$ cat src/rtl/vedic64_seq_ctrl.sv
`default_nettype none
// ============================================================================
//  Module   : vedic64_seq_ctrl
//  Purpose  : Sequential 64x64 unsigned multiply controller. Time-shares one
//             external HWxHW multiplier over four partial-product steps and
//             accumulates them into a 4*HW-bit product, with valid/ready
//             handshakes on both the operand and result sides.
//  Revision : 1.0 - initial release
// ============================================================================
module vedic64_seq_ctrl #(
    parameter int HW       = 32,
    parameter int PIPE_LAT = 0
) (
    input  logic            clk,
    input  logic            rst,
    input  logic            in_valid,
    output logic            in_ready,
    input  logic [2*HW-1:0] a_in,
    input  logic [2*HW-1:0] b_in,
    output logic [HW-1:0]   mul_a,
    output logic [HW-1:0]   mul_b,
    input  logic [2*HW-1:0] mul_p,
    output logic            out_valid,
    input  logic            out_ready,
    output logic [4*HW-1:0] product,
    output logic            busy
);

    typedef enum logic [2:0] {
        S_IDLE = 3'd0,
        S_P0   = 3'd1,
        S_P1   = 3'd2,
        S_P2   = 3'd3,
        S_P3   = 3'd4,
        S_DONE = 3'd5
    } state_t;

    // Last wait-counter value of a step: the cycle in which mul_p is valid.
    localparam logic [2:0] C_LAST = 3'(PIPE_LAT);

    state_t          r_state;
    logic [2*HW-1:0] r_a;
    logic [2*HW-1:0] r_b;
    logic [4*HW-1:0] r_acc;
    logic [2:0]      r_cnt;

    logic            w_step_end;
    logic [4*HW-1:0] w_p_ext;

    assign w_step_end = (r_cnt == C_LAST);
    assign w_p_ext    = {{(2*HW){1'b0}}, mul_p};
    assign busy       = (r_state != S_IDLE);

    // Controller FSM: operand capture, per-step multiplier drive, accumulation
    // and result handshake. mul_a/mul_b are set on the edge that enters a step
    // so they are stable for the whole step.
    always_ff @(posedge clk) begin
        if (rst) begin
            r_state   <= S_IDLE;
            r_a       <= '0;
            r_b       <= '0;
            r_acc     <= '0;
            r_cnt     <= '0;
            in_ready  <= 1'b1;
            out_valid <= 1'b0;
            product   <= '0;
            mul_a     <= '0;
            mul_b     <= '0;
        end else begin
            case (r_state)
                S_IDLE: begin
                    if (in_valid && in_ready) begin
                        r_a      <= a_in;
                        r_b      <= b_in;
                        r_acc    <= '0;
                        r_cnt    <= '0;
                        mul_a    <= a_in[HW-1:0];
                        mul_b    <= b_in[HW-1:0];
                        in_ready <= 1'b0;
                        r_state  <= S_P0;
                    end
                end
                S_P0: begin
                    if (w_step_end) begin
                        r_acc   <= r_acc + w_p_ext;
                        r_cnt   <= '0;
                        mul_a   <= r_a[2*HW-1:HW];
                        mul_b   <= r_b[HW-1:0];
                        r_state <= S_P1;
                    end else begin
                        r_cnt <= r_cnt + 3'd1;
                    end
                end
                S_P1: begin
                    if (w_step_end) begin
                        r_acc   <= r_acc + (w_p_ext << HW);
                        r_cnt   <= '0;
                        mul_a   <= r_a[HW-1:0];
                        mul_b   <= r_b[2*HW-1:HW];
                        r_state <= S_P2;
                    end else begin
                        r_cnt <= r_cnt + 3'd1;
                    end
                end
                S_P2: begin
                    if (w_step_end) begin
                        r_acc   <= r_acc + (w_p_ext << HW);
                        r_cnt   <= '0;
                        mul_a   <= r_a[2*HW-1:HW];
                        mul_b   <= r_b[2*HW-1:HW];
                        r_state <= S_P3;
                    end else begin
                        r_cnt <= r_cnt + 3'd1;
                    end
                end
                S_P3: begin
                    if (w_step_end) begin
                        r_acc     <= r_acc + (w_p_ext << (2*HW));
                        product   <= r_acc + (w_p_ext << (2*HW));
                        out_valid <= 1'b1;
                        r_cnt     <= '0;
                        mul_a     <= '0;
                        mul_b     <= '0;
                        r_state   <= S_DONE;
                    end else begin
                        r_cnt <= r_cnt + 3'd1;
                    end
                end
                S_DONE: begin
                    // product holds its value after the handshake
                    if (out_valid && out_ready) begin
                        out_valid <= 1'b0;
                        in_ready  <= 1'b1;
                        r_state   <= S_IDLE;
                    end
                end
                default: begin
                    r_state   <= S_IDLE;
                    in_ready  <= 1'b1;
                    out_valid <= 1'b0;
                    mul_a     <= '0;
                    mul_b     <= '0;
                end
            endcase
        end
    end

endmodule
`default_nettype wire

$ cat config.mk
export PLATFORM = asap7
export DESIGN_NAME = vedic64_seq_ctrl
export DESIGN_NICKNAME = d
export VERILOG_FILES = /design/src/rtl/vedic64_seq_ctrl.sv
export SDC_FILE = /design/constraint.sdc
export NUM_CORES = 2
export LEC_CHECK = 0
export BUFFER_PORTS_ARGS = -buffer_cell BUFx2_ASAP7_75t_R
export CORE_ASPECT_RATIO = 0.6
export CORE_MARGIN = 1
export CORE_UTILIZATION = 62
export CORNER = BC
export DETAILED_ROUTE_END_ITERATION = 16
export PLACE_DENSITY = 0.9
export SYNTH_ARGS = -nofsm -noshare
export SYNTH_HDL_FRONTEND = slang
export SYNTH_SLANG_ARGS = --single-unit
export TNS_END_PERCENT = 5
$ cat constraint.sdc
# times in ps, capacitances in fF
create_clock -name clk -period 540 [get_ports clk]
set_clock_uncertainty 5 [all_clocks]
set_input_delay 81 -clock clk [delete_from_list [all_inputs] [get_ports clk]]
set_output_delay 81 -clock clk [all_outputs]
set_load 5 [all_outputs]
# Yosys cells after proc, flatten, opt, wreduce, memory -nomap -nowiden
# Index checks and enable logic that the tools add are counted.
[totals]
regBits = 456
input_bits = 196
out_inout_bits = 195
[op_classes]
addsub = 4
n_eq_ne = 13
muxes = 30
bitwise_logic = 3
n_reduce_logical = 20
[op_table]
columns = ["cell", "count"]
rows = [
  ["2-to-1 mux 128 bit", 4],
  ["case mux 128 bit (4 select lines)", 1],
  ["case mux 32 bit (5 select lines)", 2],
  ["2-to-1 mux 32 bit", 7],
  ["adder 128 bit", 1],
  ["adder 128 x 64 -> 128 bit", 1],
  ["adder 128 x 96 -> 128 bit", 1],
  ["2-to-1 mux 3 bit", 8],
  ["case mux 3 bit (6 select lines)", 1],
  ["AND reduction 5 bit", 3],
  ["inequality test 2 bit, second input constant", 6],
  ["OR reduction 4 bit", 2],
  ["== test 3 x 2 -> 1 bit, second input constant", 2],
  ["== test 3 bit, second input constant", 2],
  ["logical NOT 3 bit", 2],
  ["case mux 1 bit (3 select lines)", 2],
  ["case mux 3 bit (2 select lines)", 1],
  ["AND reduction 2 bit", 3],
  ["AND reduction 3 bit", 2],
  ["AND reduction 6 bit", 1],
  ["2-to-1 mux 1 bit", 4],
  ["inequality test 2 x 1 -> 1 bit, second input constant", 2],
  ["nonzero test 4 bit", 1],
  ["OR reduction 2 bit", 2],
  ["other kinds (6)", 9],
]

# Logic depth before layout (Yosys ltp)
[logic_depth]
word_depth = 4
depth_mapped = 17

# Worst setup path after synthesis
# Ideal clock, no wire load.
[synth_path]
kind = "input to register"
startpoint = "input mul_p[0]"
endpoint = "register r_acc[126]"
setup_time_ps = 10.0
arrival_time_ps = 405.3
required_time_ps = 525.0
slack_ps = 119.7
cell_stages = 17
path_buffers = 1
path_cell_list = "INVx1 NOR2x1 FAx1 INVx1 MAJx2 MAJx2 AO22x1 AOI21x1 OA21x2 OAI21x1 AOI221x1 OA22x2 BUFx6f OR4x1 OA21x2 OA22x2 AO222x2"
[synth_between]
elab_chain_cells = 3
elab_cells_between_ends = 7
cone_classes = "add/sub: 3; mux: 4"
[synth_rtl]
columns = ["item", "line_no", "source"]
rows = [
  ["start: declaration", "22", "input logic [2*HW-1:0] mul_p,"],
  ["adder 128 x 64 -> 128 bit (tied with other cells)", "85", "r_acc <= r_acc + w_p_ext;"],
  ["2-to-1 mux 128 bit (on tied branches)", "--", ""],
  ["case mux 128 bit (4 select lines) (*)", "70", "case (r_state)"],
  ["end signal: assignment", "85", ""],
  ["end signal: assignment", "96", "r_acc <= r_acc + (w_p_ext << HW);"],
  ["end signal: assignment", "107", "r_acc <= r_acc + (w_p_ext << HW);"],
  ["end: declaration", "44", "logic [4*HW-1:0] r_acc;"],
]
# Every way passes the cells marked *; elsewhere a longest branch is shown, timed or not. The select of a mux whose other input is x is not followed.
# A chain may end at the register's enable or synchronous reset.

# Final worst setup path
[layout_path]
startpoint = "register r_acc[32]"
endpoint = "register r_acc[106]"
[layout_between]
elab_chain_cells = 3
elab_cells_between_ends = 7
cone_classes = "add/sub: 3; mux: 4"
[layout_rtl]
columns = ["item", "line_no"]
rows = [
  ["adder 128 x 64 -> 128 bit (tied with other cells)", "85"],
  ["2-to-1 mux 128 bit (on tied branches)", "--"],
  ["case mux 128 bit (4 select lines) (*)", "70"],
]
# Marked as above.

==> metrics.csv <==
stage;metric;value;unit
yosys;synth_area_leaders;DFFHQNx1, OA211x2, XNOR2x2, NAND2x1, AND2x2;
cells_and_area;areaGrowthSynthToFinish;3.86;%
route;drt_iter0_markers;1947;
route;avgViaCountPerCell;9.87;
route;drt_wl_total;19.1;mm
timing;fin_crit;458;ps
timing;fin_ws;81.9;ps
setup_path;crit_chain;INVx1 > AND2x2 > FAx1 > INVx1 > AO221x1 > AND4x1 > OA21x2 > NOR2x1 > OA211x2 > OA21x2 > OAI21x1 > AO22x1 > XNOR2x2 > OA211x2 > OR3x1 > AOI21x1;
yosys;synth.avg_cell_area;0.118;sq um
setup_path;start_kind;register;
setup_path;critPathCaptureType;register;
route;routedWlPerCell;3.56;microns
setup_path;critical_path.slowest_cell;DFFHQNx1;
cts;cts_resized;0;
yosys;yosys.area.top_type;DFFHQNx1;
yosys;syn_nets;5237;
cells_and_area;layout-drive-gt1-share;0.445;
place;placed_area;608;sq um
yosys;yosys_warnings;1;
cells_and_area;layoutNonFillerInstCount;5375;
route;drc_errors;0;
yosys;async_reset_ff_frac;0;
route;vias;53100;
route;wl_m2;5.56;mm
yosys;synth_cell_types;51;
cts;hold_buffers;0;
timing;tns;0;ps
cts;worstSkewPairLatency;84;ps
place;hpwl;15.0;mm
global_route;grt_max_degree;102;
place;io_buffers;390;
floorplanning;die-width;42.0;microns
cells_and_area;nNetsFinal;5335;
global_route;grt_pass1_wl;26.7;mm
timing;final-setup-viol-count;0;
cts;tritoncts;done;
route;m3_length;7.03;mm
timing;fin_crit_sh;0.848;
cells_and_area;diodes;0;
setup_path;cp_max_fo;5;
cells_and_area;final_area;619;sq um
route;ant_nets;0;
power;ir_worst_vdd;6.59;mV
yosys;synth_top_area_share;0.223;
place;place_ws;64.1;ps
setup_path;worst_ep_arrival_time;516;ps
floorplanning;fp.dieH;26.0;microns
route;m4RoutedLength;5.22;mm
cts;clkTransAtPathRegs;18;ps
floorplanning;initial_core_util;0.627;
run;drv_cap;0;
timing;final_hold_viol_count;0;
cells_and_area;final_common_cell;NAND2x1;
setup_path;max_stage_delay;58;ps
yosys;synth_ff_type;DFFHQNx1;
floorplanning;design.portCount;391;
setup_path;critPathRequiredTime;598;ps
timing;drv_slew;0;
cts;root_buffer;BUFx8;
timing;slew_headroom;0.242;
timing;worst_pin_slew;242;ps
global_route;grt_usage;0.199;
cts;htree_num_levels;1;
floorplanning;die_area;1090;sq um
floorplanning;core;949;sq um
yosys;synth-seq-cells;456;
min_path;hp-class;in2reg;
floorplanning;rows;88;
status;outcome;finished, final reports clean;
place;place_inst;5331;
cells_and_area;final_cell_mix;NAND2x1, OA211x2, INVx1;
route;dr.pass1.iters;7;
yosys;netlist_area;596;sq um
global_route;grt_pass1_vias;43900;
cts;clock_sinks;456;
cts;cts_buffers;24;
place;gp_congestion;0.746;
cts;post-cts-setup-buffers;0;
yosys;syn_inst;5038;
power;power_density;14500;nW/um^2
power;leakage;437;nW
yosys;synth-seq-area-share;0.223;
setup_path;crit_type;reg2reg;
timing;fmaxAchievable;2180;MHz
global_route;overflow;0;
timing;rsz0062_at_grt;false;
cts;clockBufferDepth;3;
timing;hold-worst-slack;10.9;ps
==> routing by layer <==
layer  GRT usage  vias to the layer above  share of wire
M7      0.000308                        -        0.00031
M2         0.437                    26900           0.29
M6        0.0353                       10          0.028
M4         0.189                     1160           0.27
M3         0.308                     6805           0.37
M1             -                    17900              -
M5        0.0404                      307          0.041
==> cells in the mapped netlist, types with 4 or more instances <==
master,count
AOI221x1,25
OR3x1,116
OA222x2,23
AO32x1,41
XNOR2x2,333
NAND2x1,477
OAI21x1,62
NOR3x1,12
XOR2x2,71
INVx1,463
BUFx4f,7
OA211x2,468
INVx2,4
AND3x1,229
AOI211x1,31
MAJx2,94
OR5x1,20
AO31x2,8
BUFx6f,4
OAI22x1,9
XNOR2x1,7
BUFx3,21
AND4x1,42
AND2x2,414
NAND3x1,14
AOI21x1,156
NOR2x1,142
OA31x2,13
AO22x1,45
DFFHQNx1,456
AO222x2,4
OA22x2,12
AO21x1,333
BUFx2,326
OR4x1,63
AND5x1,6
OA21x2,249
OR2x2,95
AO211x2,7
AO221x1,115
==> worst paths after layout <==
check                                               from                       end  slack, ps  depth (start not counted)
worst max-delay path              r_acc[32]$_SDFFE_PP0P_   r_acc[106]$_SDFFE_PP0P_         82                         16
worst min-delay path                            b_in[54]      r_b[54]$_SDFFE_PP0P_         11                          2
worst max register to register    r_acc[32]$_SDFFE_PP0P_   r_acc[106]$_SDFFE_PP0P_         82                         16
worst min register to register  product[90]$_SDFFE_PP0P_  product[90]$_SDFFE_PP0P_         36                          1
==> worst max-delay path: cells and delay by family, from the launching register on <==
kind                     cells  cell delay [ps]
flip-flops                   1               58
AO/OA/AOI/OAI                8              181
adder cells (fa/ha/maj)      1               19
AND/OR/NAND/NOR              4               96
XOR/XNOR                     1               28
buffers and inverters        2               45
==> area by class of cell <==
cell class / count / area, sq um
clock buffer: 32 / 8.46
clock inverter: 12 / 2.14
fill: 4749 / 331
inverter: 467 / 20.5
multi-input combinational: 3757 / 415
sequential: 456 / 133
tap: 221 / 6.44
timing repair buffer: 430 / 32.7
==> flip-flops by register name (all words and copies together), names as in the netlist <==
name	cells
r_acc	128
out_valid	1
mul_b	32
r_cnt	3
r_state	3
r_b	64
mul_a	32
in_ready	1
product	128
r_a	64
==> metrics by stage <==
step | util | power [mW]
floorplan | - | 7.04
global placement | 0.640 | 7.79
detailed placement | 0.640 | 7.84
CTS | 0.651 | 8.78
global route | 0.651 | 9.10
finish | 0.651 | 8.98
==> cells by family after synthesis <==
| group | Yosys count | synth area share |
|---|---|---|
| compound gates | 1611 | 0.316 |
| xor+xnor | 411 | 0.111 |
| fa+ha+maj | 97 | 0.0217 |
| buf+inv | 825 | 0.0797 |
| flops | 456 | 0.223 |
| simple gates | 1638 | 0.248 |
==> power breakdown <==
| group | internal (mW) | switching [mW] |
|---|---|---|
| registers | 1.97 | 0.474 |
| clock network | 0.462 | 0.507 |
| logic | 2.63 | 2.93 |
(Power assumes the default switching activity.)
